$ cat src/rtl/fp_pkg.sv
// rtl/fp_pkg.sv - shared encodings and width helpers for the parametrised FP add/sub unit
package fp_pkg;

  // operation select
  localparam logic [1:0] OP_ADD   = 2'b00;
  localparam logic [1:0] OP_SUB   = 2'b01;
  localparam logic [1:0] OP_FLT   = 2'b10;
  localparam logic [1:0] OP_FLOOR = 2'b11;

  // bit positions inside flags = {inv, ovf, unf, inx}
  localparam int F_INV = 3;
  localparam int F_OVF = 2;
  localparam int F_UNF = 1;
  localparam int F_INX = 0;

  // FSM state encoding
  localparam logic [1:0] ST_ALIGN = 2'd0;
  localparam logic [1:0] ST_SUM   = 2'd1;
  localparam logic [1:0] ST_NORM  = 2'd2;
  localparam logic [1:0] ST_DONE  = 2'd3;

  // packed word width: sign + exponent + stored fraction
  function automatic int fp_width(input int ew, input int mw);
    return 1 + ew + mw;
  endfunction

  // internal sum width: carry + hidden bit + fraction + guard/round/sticky
  function automatic int fp_sum_width(input int mw);
    return mw + 5;
  endfunction

endpackage

$ cat src/rtl/fp_addsub_param_if.sv
// rtl/fp_addsub_param_if.sv - run/stall handshake and operand/result bundle for the FP unit
interface fp_addsub_param_if
  import fp_pkg::*;
#(
  parameter int EW = 8,
  parameter int MW = 23
);
  localparam int W = fp_width(EW, MW);

  logic         run;
  logic [1:0]   op;
  logic [W-1:0] x;
  logic [W-1:0] y;
  logic         stall;
  logic [W-1:0] z;
  logic [3:0]   flags;

  // CPU pipeline side
  modport master (output run, op, x, y, input stall, z, flags);
  // arithmetic unit side
  modport slave (input run, op, x, y, output stall, z, flags);

endinterface

$ cat src/rtl/fp_norm_shift.sv
// rtl/fp_norm_shift.sv - leading-zero counter plus left shifter for normalisation
module fp_norm_shift #(
  parameter int NW = 32,
  parameter int CW = $clog2(NW + 1)
) (
  input  logic [NW-1:0] din,
  output logic [NW-1:0] dout,
  output logic [CW-1:0] cnt
);

  // leading-zero count; an all-zero input reports NW
  always_comb begin
    cnt = CW'(NW);
    for (int i = 0; i < NW; i++) begin
      if (din[i]) cnt = CW'(NW - 1 - i);
    end
  end

  // shift the leading one up to the MSB
  always_comb begin
    dout = din << cnt;
  end

endmodule

$ cat src/rtl/fp_addsub_param.sv
// rtl/fp_addsub_param.sv - multicycle FP add/sub/int-to-float/floor unit with RNE rounding
module fp_addsub_param
  import fp_pkg::*;
#(
  parameter int EW = 8,
  parameter int MW = 23
) (
  input  logic              clk,
  input  logic              rst,
  fp_addsub_param_if.slave  bus
);

  localparam int W    = fp_width(EW, MW);
  localparam int SW   = fp_sum_width(MW);
  localparam int AW   = MW + 4;
  localparam int XW   = EW + $clog2(W) + 3;
  localparam int CW   = $clog2(W + 1);
  localparam int SHW  = $clog2(W);
  localparam int BIAS = (1 << (EW - 1)) - 1;

  localparam logic [EW-1:0] EXP_MAX = '1;
  localparam logic [W-1:0]  QNAN    = {1'b0, {EW{1'b1}}, 1'b1, {(MW-1){1'b0}}};
  localparam logic [W-1:0]  INT_MAX = {1'b0, {(W-1){1'b1}}};
  localparam logic [W-1:0]  INT_MIN = {1'b1, {(W-1){1'b0}}};

  // registered state
  logic [1:0]           state_q, state_d;
  logic [1:0]           op_q, op_d;
  logic                 sign_q, sign_d;
  logic                 sub_q, sub_d;
  logic                 zsign_q, zsign_d;
  logic [EW-1:0]        exp_q, exp_d;
  logic [AW-1:0]        ma_q, ma_d;
  logic [AW-1:0]        mb_q, mb_d;
  logic [W-1:0]         xr_q, xr_d;
  logic                 dir_valid_q, dir_valid_d;
  logic [W-1:0]         dir_z_q, dir_z_d;
  logic [3:0]           dir_flags_q, dir_flags_d;
  logic [W-1:0]         nin_q, nin_d;
  logic signed [XW-1:0] base_q, base_d;
  logic                 rsign_q, rsign_d;
  logic [W-1:0]         z_q, z_d;
  logic [3:0]           flags_q, flags_d;

  // align-stage signals
  logic          sx, sy;
  logic [EW-1:0] ex, ey;
  logic [MW-1:0] fx, fy;
  logic          x_zero, y_zero, x_inf, y_inf, x_nan, y_nan;
  logic [MW:0]   man_x, man_y;
  logic          x_big;
  logic          big_s;
  logic [EW-1:0] big_e, sml_e, diff;
  logic [MW:0]   big_m, sml_m;
  logic [2*AW-1:0] al_wide;
  logic [AW-1:0] al_raw, al_m;
  logic          al_st;
  logic          sp_valid;
  logic [W-1:0]  sp_z;
  logic [3:0]    sp_flags;

  // sum-stage signals
  logic [SW-1:0]        sum_v;
  logic [W-1:0]         flt_mag;
  logic                 fl_s;
  logic [EW-1:0]        fl_e;
  logic [MW-1:0]        fl_f;
  logic signed [XW-1:0] fl_ue;
  logic [SHW-1:0]       fl_sh;
  logic [W+MW-1:0]      fl_wide;
  logic [W-1:0]         fl_ip, fl_mag, fl_z;
  logic                 fl_fr;
  logic [3:0]           fl_flags;

  // norm-stage signals
  logic [W-1:0]         nrm;
  logic [CW-1:0]        lz;
  logic                 rnd_g, rnd_st, rnd_lsb, rnd_up, carry;
  logic [MW+1:0]        mant;
  logic [MW-1:0]        frac;
  logic signed [XW-1:0] e_res;
  logic [W-1:0]         nz;
  logic [3:0]           nflags;

  fp_norm_shift #(.NW(W), .CW(CW)) u_norm_shift (
    .din  (nin_q),
    .dout (nrm),
    .cnt  (lz)
  );

  // unpack, classify, order by magnitude and right-align the smaller operand
  always_comb begin
    sx     = bus.x[W-1];
    ex     = bus.x[W-2:MW];
    fx     = bus.x[MW-1:0];
    sy     = bus.y[W-1] ^ (bus.op == OP_SUB);
    ey     = bus.y[W-2:MW];
    fy     = bus.y[MW-1:0];
    x_zero = (ex == '0);
    y_zero = (ey == '0);
    x_inf  = (ex == EXP_MAX) && (fx == '0);
    y_inf  = (ey == EXP_MAX) && (fy == '0);
    x_nan  = (ex == EXP_MAX) && (fx != '0);
    y_nan  = (ey == EXP_MAX) && (fy != '0);
    man_x  = x_zero ? '0 : {1'b1, fx};
    man_y  = y_zero ? '0 : {1'b1, fy};
    x_big  = {ex, man_x} >= {ey, man_y};
    big_s  = x_big ? sx : sy;
    big_e  = x_big ? ex : ey;
    big_m  = x_big ? man_x : man_y;
    sml_e  = x_big ? ey : ex;
    sml_m  = x_big ? man_y : man_x;
    diff   = big_e - sml_e;
    al_wide = {sml_m, 3'b000, {AW{1'b0}}} >> diff;
    if ({{(XW-EW){1'b0}}, diff} > XW'(AW - 1)) begin
      al_raw = '0;
      al_st  = |sml_m;
    end else begin
      al_raw = al_wide[2*AW-1:AW];
      al_st  = |al_wide[AW-1:0];
    end
    al_m = {al_raw[AW-1:1], al_raw[0] | al_st};

    sp_valid = 1'b0;
    sp_z     = '0;
    sp_flags = '0;
    if (x_nan || y_nan || (x_inf && y_inf && (sx != sy))) begin
      sp_valid        = 1'b1;
      sp_z            = QNAN;
      sp_flags[F_INV] = 1'b1;
    end else if (x_inf) begin
      sp_valid = 1'b1;
      sp_z     = {sx, EXP_MAX, {MW{1'b0}}};
    end else if (y_inf) begin
      sp_valid = 1'b1;
      sp_z     = {sy, EXP_MAX, {MW{1'b0}}};
    end
  end

  // magnitude sum, integer magnitude for FLT and the complete FLOOR result
  always_comb begin
    sum_v   = sub_q ? ({1'b0, ma_q} - {1'b0, mb_q}) : ({1'b0, ma_q} + {1'b0, mb_q});
    flt_mag = xr_q[W-1] ? -xr_q : xr_q;

    fl_s    = xr_q[W-1];
    fl_e    = xr_q[W-2:MW];
    fl_f    = xr_q[MW-1:0];
    fl_ue   = $signed(XW'(fl_e)) - $signed(XW'(BIAS));
    fl_sh   = fl_ue[SHW-1:0];
    fl_wide = {{(W-1){1'b0}}, 1'b1, fl_f} << fl_sh;
    fl_ip   = fl_wide[W+MW-1:MW];
    fl_fr   = |fl_wide[MW-1:0];
    fl_mag  = fl_ip + {{(W-1){1'b0}}, fl_s & fl_fr};

    fl_z     = '0;
    fl_flags = '0;
    if (fl_e == EXP_MAX) begin
      fl_flags[F_INV] = 1'b1;
      fl_z            = ((fl_f != '0) || !fl_s) ? INT_MAX : INT_MIN;
    end else if (fl_e == '0) begin
      fl_z = '0;
    end else if (fl_ue[XW-1]) begin
      fl_z            = fl_s ? '1 : '0;
      fl_flags[F_INX] = 1'b1;
    end else if (fl_ue >= $signed(XW'(W - 1))) begin
      if (fl_s && (fl_ue == $signed(XW'(W - 1))) && (fl_f == '0)) begin
        fl_z = INT_MIN;
      end else begin
        fl_z            = fl_s ? INT_MIN : INT_MAX;
        fl_flags[F_INV] = 1'b1;
      end
    end else begin
      fl_z            = fl_s ? -fl_mag : fl_mag;
      fl_flags[F_INX] = fl_fr;
    end
  end

  // round-to-nearest-even on the normalised value and pack with range checks
  always_comb begin
    rnd_g   = nrm[EW-1];
    rnd_st  = |nrm[EW-2:0];
    rnd_lsb = nrm[EW];
    rnd_up  = rnd_g & (rnd_st | rnd_lsb);
    mant    = {1'b0, nrm[W-1:EW]} + {{(MW+1){1'b0}}, rnd_up};
    carry   = mant[MW+1];
    frac    = carry ? mant[MW:1] : mant[MW-1:0];
    e_res   = base_q - $signed(XW'(lz)) + $signed(XW'(carry));

    nz     = '0;
    nflags = '0;
    if (dir_valid_q) begin
      nz     = dir_z_q;
      nflags = dir_flags_q;
    end else if (nin_q == '0) begin
      nz = {zsign_q, {(W-1){1'b0}}};
    end else if (e_res > $signed(XW'((1 << EW) - 2))) begin
      nz            = {rsign_q, EXP_MAX, {MW{1'b0}}};
      nflags[F_OVF] = 1'b1;
      nflags[F_INX] = 1'b1;
    end else if (e_res < $signed(XW'(1))) begin
      nz            = {rsign_q, {(W-1){1'b0}}};
      nflags[F_UNF] = 1'b1;
      nflags[F_INX] = 1'b1;
    end else begin
      nz            = {rsign_q, e_res[EW-1:0], frac};
      nflags[F_INX] = rnd_g | rnd_st;
    end
  end

  // FSM sequencing and per-stage register updates; dropping run aborts to ALIGN
  always_comb begin
    state_d     = state_q;
    op_d        = op_q;
    sign_d      = sign_q;
    sub_d       = sub_q;
    zsign_d     = zsign_q;
    exp_d       = exp_q;
    ma_d        = ma_q;
    mb_d        = mb_q;
    xr_d        = xr_q;
    dir_valid_d = dir_valid_q;
    dir_z_d     = dir_z_q;
    dir_flags_d = dir_flags_q;
    nin_d       = nin_q;
    base_d      = base_q;
    rsign_d     = rsign_q;
    z_d         = z_q;
    flags_d     = flags_q;
    case (state_q)
      ST_ALIGN: begin
        if (bus.run) begin
          op_d        = bus.op;
          xr_d        = bus.x;
          sign_d      = big_s;
          sub_d       = (sx != sy);
          zsign_d     = sx & sy;
          exp_d       = big_e;
          ma_d        = {big_m, 3'b000};
          mb_d        = al_m;
          dir_valid_d = sp_valid && ((bus.op == OP_ADD) || (bus.op == OP_SUB));
          dir_z_d     = sp_z;
          dir_flags_d = sp_flags;
          state_d     = ST_SUM;
        end
      end
      ST_SUM: begin
        if (!bus.run) begin
          state_d = ST_ALIGN;
        end else begin
          if (op_q == OP_FLT) begin
            nin_d   = flt_mag;
            base_d  = $signed(XW'(BIAS + W - 1));
            rsign_d = xr_q[W-1];
            zsign_d = 1'b0;
          end else if (op_q == OP_FLOOR) begin
            dir_valid_d = 1'b1;
            dir_z_d     = fl_z;
            dir_flags_d = fl_flags;
          end else begin
            nin_d   = W'(sum_v) << (W - SW);
            base_d  = $signed(XW'(exp_q) + XW'(1));
            rsign_d = sign_q;
          end
          state_d = ST_NORM;
        end
      end
      ST_NORM: begin
        if (!bus.run) begin
          state_d = ST_ALIGN;
        end else begin
          z_d     = nz;
          flags_d = nflags;
          state_d = ST_DONE;
        end
      end
      default: begin
        if (!bus.run) state_d = ST_ALIGN;
      end
    endcase
  end

  // state registers with synchronous reset
  always_ff @(posedge clk) begin
    if (rst) begin
      state_q     <= ST_ALIGN;
      op_q        <= '0;
      sign_q      <= 1'b0;
      sub_q       <= 1'b0;
      zsign_q     <= 1'b0;
      exp_q       <= '0;
      ma_q        <= '0;
      mb_q        <= '0;
      xr_q        <= '0;
      dir_valid_q <= 1'b0;
      dir_z_q     <= '0;
      dir_flags_q <= '0;
      nin_q       <= '0;
      base_q      <= '0;
      rsign_q     <= 1'b0;
      z_q         <= '0;
      flags_q     <= '0;
    end else begin
      state_q     <= state_d;
      op_q        <= op_d;
      sign_q      <= sign_d;
      sub_q       <= sub_d;
      zsign_q     <= zsign_d;
      exp_q       <= exp_d;
      ma_q        <= ma_d;
      mb_q        <= mb_d;
      xr_q        <= xr_d;
      dir_valid_q <= dir_valid_d;
      dir_z_q     <= dir_z_d;
      dir_flags_q <= dir_flags_d;
      nin_q       <= nin_d;
      base_q      <= base_d;
      rsign_q     <= rsign_d;
      z_q         <= z_d;
      flags_q     <= flags_d;
    end
  end

  assign bus.stall = bus.run & (state_q != ST_DONE);
  assign bus.z     = z_q;
  assign bus.flags = flags_q;

endmodule

$ cat src/flat_wrapper.sv
// flat-port wrapper written by rule: the top's interface ports become plain ports
module fp_addsub_param_flat import fp_pkg::*;
#(
  parameter int EW = 8,
  parameter int MW = 23
)
  (clk, rst, bus_run, bus_op, bus_x, bus_y, bus_stall, bus_z, bus_flags);
  fp_addsub_param_if #(.EW(EW), .MW(MW)) bus_i ();
  input  logic clk;
  input  logic rst;
  input wire logic [$bits(bus_i.run)-1:0] bus_run;
  input wire logic [$bits(bus_i.op)-1:0] bus_op;
  input wire logic [$bits(bus_i.x)-1:0] bus_x;
  input wire logic [$bits(bus_i.y)-1:0] bus_y;
  output wire logic [$bits(bus_i.stall)-1:0] bus_stall;
  output wire logic [$bits(bus_i.z)-1:0] bus_z;
  output wire logic [$bits(bus_i.flags)-1:0] bus_flags;
  assign bus_i.run = bus_run;
  assign bus_i.op = bus_op;
  assign bus_i.x = bus_x;
  assign bus_i.y = bus_y;
  assign bus_stall = bus_i.stall;
  assign bus_z = bus_i.z;
  assign bus_flags = bus_i.flags;
  fp_addsub_param #(.EW(EW), .MW(MW)) u_core (.clk(clk), .rst(rst), .bus(bus_i));
endmodule
$ cat config.mk
export PLATFORM = asap7
export DESIGN_NAME = fp_addsub_param_flat
export DESIGN_NICKNAME = d
export VERILOG_FILES = /design/src/rtl/fp_pkg.sv /design/src/rtl/fp_addsub_param_if.sv /design/src/rtl/fp_norm_shift.sv /design/src/rtl/fp_addsub_param.sv /design/src/flat_wrapper.sv
export SDC_FILE = /design/constraint.sdc
export NUM_CORES = 1
export LEC_CHECK = 0
export BUFFER_PORTS_ARGS = -buffer_cell BUFx2_ASAP7_75t_R
export CAP_MARGIN = 40
export CELL_PAD_IN_SITES_DETAIL_PLACEMENT = 0
export CELL_PAD_IN_SITES_GLOBAL_PLACEMENT = 1
export CORE_MARGIN = 0.75
export CORE_UTILIZATION = 45
export CORNER = TC
export CTS_CLUSTER_DIAMETER = 30
export CTS_CLUSTER_SIZE = 10
export DETAILED_ROUTE_END_ITERATION = 8
export MAX_ROUTING_LAYER = M5
export PLACE_DENSITY = 0.9
export SLEW_MARGIN = 20
export SYNTH_ARGS = -nofsm -noshare
export SYNTH_HDL_FRONTEND = slang
export SYNTH_SLANG_ARGS = --single-unit
$ cat constraint.sdc
# times in ps, capacitances in fF
create_clock -name clk -period 950 [get_ports clk]
set_input_delay 0 -clock clk [delete_from_list [all_inputs] [get_ports clk]]
set_output_delay 0 -clock clk [all_outputs]
set_load 0.5 [all_outputs]
==> results of run 1 <==
[worst paths after layout]
kind	startpoint	to	slack [ps]	cells past startpoint
hold / removal	bus_x[23]	u_core.exp_q[0]	3	5
setup / recovery	u_core.nin_q[2]	u_core.bus.z[28]	-6	31
setup reg to reg	u_core.nin_q[2]	u_core.bus.z[28]	-6	31
hold reg to reg	u_core.sign_q	u_core.sign_q	59	1
[power groups by stage]
stage	Sequential, mW	Clock (mW)	Combinational (mW)
after floorplan	0.310	0	0.749
after global placement	0.321	0	0.850
after detailed placement	0.321	0	0.853
after CTS	0.315	0.293	0.870
after global routing	0.316	0.302	0.916
final	0.316	0.292	0.886
[synthesized netlist by cell type (all sizes together), types with 35 or more instances]
cell type / instances
MAJ: 35
NAND2: 207
AOI21: 88
XNOR2: 120
AOI211: 56
AND3: 125
NOR2: 100
INV: 219
OA21: 255
BUF: 253
OR4: 51
OR3: 174
AND4: 46
AO21: 316
DFFHQN: 211
AO221: 49
OAI21: 68
OA211: 235
OR2: 112
XOR2: 42
AND2: 185
[critical path, delay by kind of cell (launching register included)]
family	cells	cell delay (ps)
adders and majority gates	2	54
AOI/OAI and AO/OA	17	446
buffers and inverters	3	53
xor gates and xnor gates	1	44
DFF	1	60
and+or+nand+nor	8	271
[per-stage QoR]
| step | instances | cell area (um^2) |
|---|---|---|
| final | 3617 | 389 |
| after floorplan | 3161 | 359 |
| after global routing | 3617 | 389 |
| after global placement | 3374 | 365 |
| after detailed placement | 3375 | 365 |
| after CTS | 3611 | 388 |
[metal layers]
metal / wire length (um) / share of wire (%) / GRT usage, % / vias to the layer above
M1: - / - / - / 11847
M2: 3600 / 37 / 31.0 / 17020
M3: 4780 / 49 / 26.0 / 2351
M4: 1080 / 11 / 2.02 / 174
M5: 256 / 2.6 / 2.17 / 0
M6: 0 / 0 / - / 0
M7: 0 / 0 / - / -
[registers in the layout, summed over array words and instances (netlist names), 2 cells and up]
register	cells
u_core.dir_z_q	32
u_core.dir_flags_q	2
u_core.op_q	2
u_core.ma_q	24
u_core.state_q	2
u_core.exp_q	8
u_core.xr_q	32
u_core.mb_q	27
u_core.bus.flags	4
u_core.base_q	9
u_core.nin_q	32
u_core.bus.z	32
[area by class of cell]
type                    count  area [um^2]  area share [%]
repair buffers            411         32.7            8.40
clock inverters             2        0.467           0.120
inverters                 219         9.65            2.48
flip-flops and latches    211         61.5            15.8
clock buffers              35         8.31            2.13
well taps                 261         7.61            1.95
multi-input cells        2478          269            69.1
[cells by family after synthesis]
| kind of cell | after synthesis |
|---|---|
| AO/OA/AOI/OAI | 1219 |
| buffers and inverters | 472 |
| AND/OR/NAND/NOR | 1057 |
| XOR/XNOR | 162 |
| flip-flops | 211 |
| adder cells (fa/ha/maj) | 40 |
[what timing repair did]
action	CTS	global route
resized for setup	0	9
pin swaps	2	21
setup endpoints to repair	31	37
hold buffers	197	1
hold endpoints to repair	124	1
setup buffers	2	5
==> metrics.md, run 1 <==
| Metric | Value |
|---|---|
| Status | finished with violations |
| CTS Buf Count | 25 |
| GRT overflow | 0 |
| Lkg Pwr | 344 nW |
| Port bufs | 105 |
| Flops & latches, synth | 211 |
| Hold WS | 2.81 ps |
| Compound-Gate Fraction of Synth Area | 39.1% |
| CTS tree | built |
| Row count | 104 |
| Area delta synth->final | 8.58% |
| XOR/XNOR share of the synthesized area | 7.25% |
| Unrepaired setup endpoints after global routing | yes |
| Total power after layout | 1.49 mW |
| Critical Path Max Stage Delay | 60 ps |
| Nets | 3420 |
| Crit start category | flop |
| Switching Fraction | 39.6% |
| Final core occ | 49.2% |
| Leading cell type in the layout, fill and taps excluded | AO21x1 |
| Routed length per instance | 2.69 um |
| Flop pwr share | 21.1% |
| Drt pass-1 iters | 7 |
| Top cell type's share of synthesized area | 17.2% |
| Critical-path maximum fanout | 8 |
| Die Area | 884 um^2 |
| Initial drt markers | 1052 |
| Mapped Area | 359 um^2 |
| CP endpoint kind | flop |
| Predominant post-synthesis flop cell | DFFHQNx1 |
| Drt drc | 0 |
| HP Class | input pin to flop |
| Psw | 0.591 mW |
| Root Buffer | BUFx8 |
| First-pass GRT wire length | 14700 um |
| Minimum clock period | 956 ps |
| Initial core utilization | 45.3% |
| Post-place setup slack | -3.96 ps |
| Io pins | 106 |
| Worst path required time | 1020 ps |
| Final setup fails | 19 |
| Syn_area_per_cell | 0.113 um^2 |
| Worst skew pair latency | 96 ps |
| DRT antenna net count | 0 |
| Failing checks | negative setup slack |
| Post-synth cell types | 47 |
| Clock power share | 19.6% |
| Most frequent cells in the layout | AO21x1 (314), BUFx2 (312), OA21x2 (255) |
| Logic pwr share | 59.3% |
| Die H | 29.7 um |
| Worst path slowest cell | DFFHQNx1 |
| Clock sink total | 211 |
| Post-DR vias/cell | 8.68 |
| Slew HR | 21.7% |
| Area contributors post-synth | DFFHQNx1 (17%), AO21x1 (7.7%), OA211x2 (7.6%) |
| CP dominant cell by count | OA21x2 |
| Yosys warnings | 1 |
| Post-DP HPWL | 7350 um |
| VDD IR max | 2.01 mV |
| Via Count | 31.4k |
| Core region area | 792 um^2 |
| Maximum clock frequency | 1050 MHz |
| GRT Total Usage | 16.5% |
| Die W | 29.7 um |
| Final Hold Viols | 0 |
| Setup TNS | -50.7 ps |
| Vias in the first global route | 26.8k |
| Pwr Density | 3840 nW/um^2 |
| Ant. Diodes | 0 |
| Post-synthesis simple-gate area fraction | 27.0% |
| Clock Skew | 10.9 ps |
| Final period util | 101% |
| Path type of the worst setup path | flop to flop |
| Pint | 0.902 mW |
| Worst Path Arrival | 1026 ps |
| # Max-Cap Violations | 0 |
| Setup ws final | -6.43 ps |
| Synth area leader | DFFHQNx1 |
| Proportion of layout cells with a drive suffix above 1 | 44.5% |
| Adder-cell share of the synthesized area | 1.57% |
| FILL cells | 4054 |
| Largest family of logic cells by synthesized area | compound AO/OA/AOI/OAI gates |
| Syn_nets | 3235 |
| Worst-Margin Slew | 250 ps |
| Clock buffer depth | 3 |
| Sequential area share after synthesis | 17.2% |
| Async SR Flop Fraction | 0% |
| RD Place Congestion | 0.698 |
| H-tree depth | 1 |
| Slew Viols, Final | 0 |
| Synthesized instance count | 3161 |
| WL final | 9710 um |
| Reg clk slew, reported paths | 12 ps |
| Pin count of the biggest net entering global routing | 84 |
Power figures use the tool's default switching activity.
==> run 2, diff against run 1 <==
--- a/config.mk
+++ b/config.mk
@@ -16,7 +16,7 @@
 export CTS_CLUSTER_SIZE = 10
 export DETAILED_ROUTE_END_ITERATION = 8
 export MAX_ROUTING_LAYER = M5
-export PLACE_DENSITY = 0.9
+export PLACE_DENSITY_LB_ADDON = 0.15
 export SLEW_MARGIN = 20
 export SYNTH_ARGS = -nofsm -noshare
 export SYNTH_HDL_FRONTEND = slang
==> run 2 against run 1 <==
Compared with the run above: the flow still finishes with violations (negative setup slack); sequential cell count did not move; final area rose by 0.38%; register-to-register slack improved by 5 ps; wire length rose by 9.9%; sequential power barely moved; combinational power rose by 2%; critical endpoint is now u_core.bus.z[24]; highest routed layer unchanged.
==> metrics.md, run 2 (synthesis gave the netlist of run 1 again) <==
| Metric | Value |
|---|---|
| Status | finished with violations |
| Failing checks | negative setup slack |
| Clock power share | 19.6% (about the same) |
| Path type of the worst setup path | flop to flop |
| Worst path slowest cell | DFFHQNx1 |
| Critical-path maximum fanout | 8 (unchanged) |
| Logic pwr share | 59.5% (+0.2 points) |
| Hold Crit Start | bus_y[1] |
| Top Layer Used | M5 |
| Core region area | 792 um^2 (unchanged) |
| Worst path required time | 1023 ps (+3 ps) |
| First-pass GRT wire length | 15900 um (+8.1%) |
| Initial drt markers | 900 (-14%) |
| Area delta synth->final | 8.99% |
| Post-place setup slack | -8.79 ps (-4.83 ps) |
| M3 WL | 5630 um (+18%) |
| WL final | 10700 um (+9.9%) |
| Psw | 0.609 mW (+3.0%) |
| Leading cell type in the layout, fill and taps excluded | BUFx2 |
| # Max-Cap Violations | 0 (unchanged) |
| WHS Path Cells | 5 (unchanged) |
| Pint | 0.904 mW (+0.23%) |
| Die Area | 884 um^2 (unchanged) |
| RD Place Congestion | 0.706 (+1.1%) |
| GRT overflow | 0 (unchanged) |
| Switching Fraction | 40.2% (+0.66 points) |
| Initial core utilization | 45.3% (unchanged) |
| Final setup fails | 3 (-16) |
| Unrepaired setup endpoints after global routing | yes |
| CTS tree | built |
| Reg clk slew, reported paths | 14 ps (+2 ps) |
| VDD IR max | 1.64 mV (-18%) |
| Clock Skew | 14.8 ps (+3.96 ps) |
| Lkg Pwr | 347 nW (+0.75%) |
| Drt pass-1 iters | 4 (-3) |
| Die W | 29.7 um (unchanged) |
| Worst skew pair latency | 99 ps (+3 ps) |
| Reg2reg start | u_core.nin_q[5] |
| Pin count of the biggest net entering global routing | 58 (-31%) |
| Wire length on M2 | 4070 um (+13%) |
| Drt drc | 0 (unchanged) |
| Reg2reg path depth | 31 (unchanged) |
| CP delay by family, top | compound AO/OA/AOI/OAI gates |
| Nets | 3439 (+0.56%) |
| Io pins | 106 (unchanged) |
| DP Area | 366 um^2 (+0.18%) |
| M4 wire length | 685 um (-36%) |
| Final Hold Viols | 0 (unchanged) |
| Via Count | 31.1k (-0.79%) |
| Post-DP HPWL | 8160 um (+11%) |
| Row count | 104 (unchanged) |
| Hold WS | 5.49 ps (+2.68 ps) |
| Die H | 29.7 um (unchanged) |
| Minimum clock period | 951 ps (-5.30 ps) |
| Maximum clock frequency | 1050 MHz (+0.56%) |
| HP Class | input pin to flop |
| Most frequent cells in the layout | BUFx2 (320), AO21x1 (315), OA21x2 (255) |
| GRT Total Usage | 18.2% (+1.7 points) |
| Critical Path Max Stage Delay | 56 ps (-5 ps) |
| CTS Buf Count | 25 (unchanged) |
| Setup ws final | -1.13 ps (+5.30 ps) |
| Reg-to-reg setup timing slack | -1 ps (+5 ps) |
| Crit start category | flop |
| Clock buffer depth | 3 (unchanged) |
| Pwr Density | 3870 nW/um^2 (+0.96%) |
| Worst-Margin Slew | 230 ps (-20.1 ps) |
| Worst Path Arrival | 1024 ps (-2 ps) |
| Post-DR vias/cell | 8.57 (-1.3%) |
| Post-placement cell count | 3384 (+0.27%) |
| Ant. Diodes | 0 (unchanged) |
| Final period util | 100% (-0.56 points) |
| WHS Endpoint | u_core.ma_q[4] |
| Port bufs | 105 (unchanged) |
| Proportion of layout cells with a drive suffix above 1 | 44.7% (+0.19 points) |
| Root Buffer | BUFx8 |
| Vias in the first global route | 27.9k (+4.4%) |
| CP endpoint kind | flop |
| Slew HR | 28.0% (+6.3 points) |
| CP bufs+invs | 3 (unchanged) |
| Design area | 391 um^2 (+0.38%) |
| Layout Cells excl Fill | 3636 (+0.53%) |
| Routed length per instance | 2.94 um (+9.4%) |
| DRT antenna net count | 0 (unchanged) |
| H-tree depth | 1 (unchanged) |
| Reg-to-reg endpoint | u_core.bus.z[24] |
| Slew Viols, Final | 0 (unchanged) |
| Clock sink total | 211 (unchanged) |
| Flop pwr share | 20.8% (-0.3 points) |
## run 2: cell types whose count changed in the layout (fill, tap and decap cells not counted), sizes merged
cell,before,now
BUF,446,465
## run 2: timing repair
item                                    in CTS  in global routing
hold buffers                               205                  1
endpoints found under the hold margin      107                  1
setup buffers                                5                  2
endpoints found under the setup margin      31                 32
cloned                                       0                  0
gates resized for setup                      1                  3
pin swaps                                    4                  3
## run 2: metrics by stage
stage | power, mW | util (%) | TNS (ps)
detailed placement | 1.19 | 46.2 | -142
finish | 1.51 | 49.4 | -3.00
global route | 1.56 | 49.4 | -622
floorplan | 1.06 | - | -208
CTS | 1.51 | 49.3 | 0
global placement | 1.19 | 46.1 | -5.63
## run 2: worst reg2reg max path: cells and delay by family (launching register included)
kind                     cells  stage delay [ps]
AND/OR/NAND/NOR              8              251
adder cells (fa/ha/maj)      2               51
buffers and inverters        3               59
AO/OA/AOI/OAI               17              472
XOR/XNOR                     1               42
flip-flops                   1               56
## run 2: power groups by stage
stage	clock network, mW	logic [mW]	registers, mW
3_5_place_dp	0	0.870	0.322
3_3_place_gp	0	0.866	0.322
5_1_grt	0.308	0.933	0.317
4_1_cts	0.298	0.892	0.315
2_1_floorplan	0	0.749	0.310
6_report	0.297	0.901	0.315
## run 2: metal layers
metal / vias up / GRT usage (%)
M7: - / -
M6: 0 / -
M5: 0 / 2.58
M4: 185 / 1.32
M3: 1760 / 31.2
M2: 17316 / 31.8
M1: 11884 / -
## run 2: layout make-up
type | count | area (um^2)
Tap cell | 261 | 7.61
Multi-Input combinational cell | 2478 | 269
Clock inverter | 2 | 0.467
Timing Repair Buffer | 430 | 34.3
Clock buffer | 35 | 8.31
Sequential cell | 211 | 61.5
Inverter | 219 | 9.62
Fill cell | 4239 | 401
## run 2: how the worst max path moves through the flow
stage / start / to / cells after the start
6_report: u_core.nin_q[5] / u_core.bus.z[24] / 31
5_1_grt: u_core.nin_q[5] / u_core.bus.z[24] / 31
4_1_cts: u_core.nin_q[4] / u_core.bus.z[26] / 31
3_5_place_dp: u_core.nin_q[1] / u_core.bus.z[13] / 32
3_3_place_gp: u_core.nin_q[1] / u_core.bus.z[9] / 31
2_1_floorplan: u_core.nin_q[2] / u_core.bus.z[23] / 32
==> run 3, diff against run 2 <==
--- a/config.mk
+++ b/config.mk
@@ -5,7 +5,7 @@
 export SDC_FILE = /design/constraint.sdc
 export NUM_CORES = 1
 export LEC_CHECK = 0
-export BUFFER_PORTS_ARGS = -buffer_cell BUFx2_ASAP7_75t_R
+export BUFFER_PORTS_ARGS = -buffer_cell BUFx4_ASAP7_75t_R
 export CAP_MARGIN = 40
 export CELL_PAD_IN_SITES_DETAIL_PLACEMENT = 0
 export CELL_PAD_IN_SITES_GLOBAL_PLACEMENT = 1
==> run 3 against run 2 <==
Compared with the run above: the run still ends with negative setup slack unresolved; register-to-register slack lost 13 ps; final cell count is essentially flat; total power grew 0.85%; worst hold slack lost 3.3 ps; final area grew 0.87%; first-iteration DRC count grew 0.33%; via count grew 1.2%; largest cell class unchanged.
==> metrics.md, run 3 (synthesis gave the netlist of run 1 again) <==
| Metric | Value |
|---|---|
| Leading cell type in the layout, fill and taps excluded | AO21x1 |
| Die H | 29.7 um (unchanged) |
| Io pins | 106 (unchanged) |
| Nets | 3437 (-0.058%) |
| Clock sink total | 211 (unchanged) |
| Minimum clock period | 964 ps (+12.7 ps) |
| VDD IR max | 2.09 mV (+27%) |
| Slew HR | 23.9% (-4.2 points) |
| DRT antenna net count | 0 (unchanged) |
| RD Place Congestion | 0.709 (+0.37%) |
| CTS tree | built |
| Pin count of the biggest net entering global routing | 86 (+48%) |
| Vias in the first global route | 28.0k (+0.22%) |
| Layout Cells excl Fill | 3633 (-0.083%) |
| Root Buffer | BUFx8 |
| Hold WS | 2.20 ps (-3.29 ps) |
| Initial core utilization | 45.3% (unchanged) |
| Die W | 29.7 um (unchanged) |
| CTS Buf Count | 25 (unchanged) |
| Worst Path Arrival | 1032 ps (+7 ps) |
| Path type of the worst setup path | flop to flop |
| Routed length per instance | 2.96 um (+0.79%) |
| Worst path required time | 1018 ps (-5 ps) |
| CP delay by family, top | compound AO/OA/AOI/OAI gates |
| Pint | 0.913 mW (+1.0%) |
| Drt pass-1 iters | 4 (unchanged) |
| Setup ws final | -13.8 ps (-12.7 ps) |
| Initial drt markers | 903 (+0.33%) |
| Post-DR vias/cell | 8.68 (+1.3%) |
| Area delta synth->final | 9.93% |
| WL final | 10800 um (+0.71%) |
| Final setup fails | 27 (+24) |
| Worst path slowest cell | DFFHQNx1 |
| Post-DP HPWL | 8140 um (-0.18%) |
| Port bufs | 105 (unchanged) |
| Failing checks | negative setup slack |
| Final Hold Viols | 0 (unchanged) |
| Most frequent cells in the layout | AO21x1 (314), OA21x2 (256), OA211x2 (235) |
| Clock power share | 19.6% (about the same) |
| Final period util | 101% (+1.3 points) |
| Final core occ | 49.8% (+0.43 points) |
| Clock buffer depth | 3 (unchanged) |
| Proportion of layout cells with a drive suffix above 1 | 44.7% (-0.049 points) |
| Post-placement cell count | 3384 (unchanged) |
| Critical Path Max Stage Delay | 54 ps (-2 ps) |
| Row count | 104 (unchanged) |
| HP Class | input pin to flop |
| H-tree depth | 1 (unchanged) |
| Worst-Margin Slew | 244 ps (+13.3 ps) |
| Flop pwr share | 20.7% (about the same) |
| Core region area | 792 um^2 (unchanged) |
| Status | finished with violations |
| # Max-Cap Violations | 0 (unchanged) |
| Maximum clock frequency | 1040 MHz (-1.3%) |
| Clock Skew | 14.0 ps (-0.797 ps) |
| Drt drc | 0 (unchanged) |
| GRT Total Usage | 18.3% (+0.087 points) |
| Pwr Density | 3870 nW/um^2 (about the same) |
| Via Count | 31.5k (+1.2%) |
| CP endpoint kind | flop |
| Switching Fraction | 40.1% (-0.10 points) |
| Logic pwr share | 59.8% (+0.3 points) |
| First-pass GRT wire length | 16000 um (+0.43%) |
| Worst skew pair latency | 100 ps (about the same) |
| CP bufs+invs | 4 (+1) |
| Critical-path maximum fanout | 8 (unchanged) |
| Slew Viols, Final | 0 (unchanged) |
| Ant. Diodes | 0 (unchanged) |
| Reg clk slew, reported paths | 12 ps (-2 ps) |
| Psw | 0.612 mW (+0.59%) |
| Die Area | 884 um^2 (unchanged) |
| Unrepaired setup endpoints after global routing | yes |
| Crit start category | flop |
| GRT overflow | 0 (unchanged) |
| Lkg Pwr | 354 nW (+2.1%) |
==> run 3: changes by cell type in the layout (fill, tap and decap cells not counted), sizes merged <==
| cell | change |
|---|---|
| OA21 | +1 |
| CKINVDC | +1 |
| BUF | -4 |
| INV | -1 |
==> run 3: per-stage QoR <==
stage          cell area, um^2  power [mW]  TNS, ps  setup WS [ps]
4_1_cts                    393        1.51    -44.5          -6.01
5_1_grt                    394        1.57    -1050          -38.8
2_1_floorplan              359        1.06     -208          -10.5
3_3_place_gp               369        1.20    -5.09          -1.51
6_report                   394        1.53     -284          -13.8
3_5_place_dp               369        1.20    -36.8          -4.29
==> run 3: routing by layer <==
metal,track usage (%),wire length [um],vias to the layer above
M1,-,-,11881
M2,31.4,3980,17462
M3,30.6,5530,1965
M4,1.86,817,214
M5,3.67,420,0
M6,-,0,0
M7,-,0,-
==> run 3: tightest hold or removal path, cell delays in order <==
cell	delay, ps
BUFx2	15
BUFx4	27
BUFx2	20
NAND2x1	10
OA211x2	29
AOI211x1	12
==> run 3: power by group through the flow <==
stage                     Combinational [mW]  Clock (mW)  Sequential, mW
after floorplan                        0.749           0           0.310
after global placement                 0.875           0           0.322
after detailed placement               0.876           0           0.322
after CTS                              0.898       0.300           0.315
after global routing                   0.945       0.310           0.317
final                                  0.912       0.298           0.316
==> run 3: cell type report <==
type                            count  area (um^2)
Clock buffer                       34         8.24
Multi-Input combinational cell   2479          269
Tap cell                          261         7.61
Clock inverter                      2        0.758
Timing Repair Buffer              427         37.4
Fill cell                        4314          397
Inverter                          219         9.62
Sequential cell                   211         61.5
==> run 3: timing repair <==
action,in CTS,in global routing
gates resized for setup,1,5
hold endpoints to repair,127,0
setup buffers,3,7
endpoints found under the setup margin,31,33
gates cloned,4,1
hold buffers,195,0
pin swaps,6,13
==> run 3: final timing paths <==
kind	from	to	slack, ps	cells past startpoint
setup reg to reg	u_core.nin_q[4]	u_core.bus.z[26]	-14	32
hold / removal	bus_y[7]	u_core.ma_q[10]	2	6
setup / recovery	u_core.nin_q[4]	u_core.bus.z[26]	-14	32
hold reg to reg	u_core.sign_q	u_core.sign_q	59	1
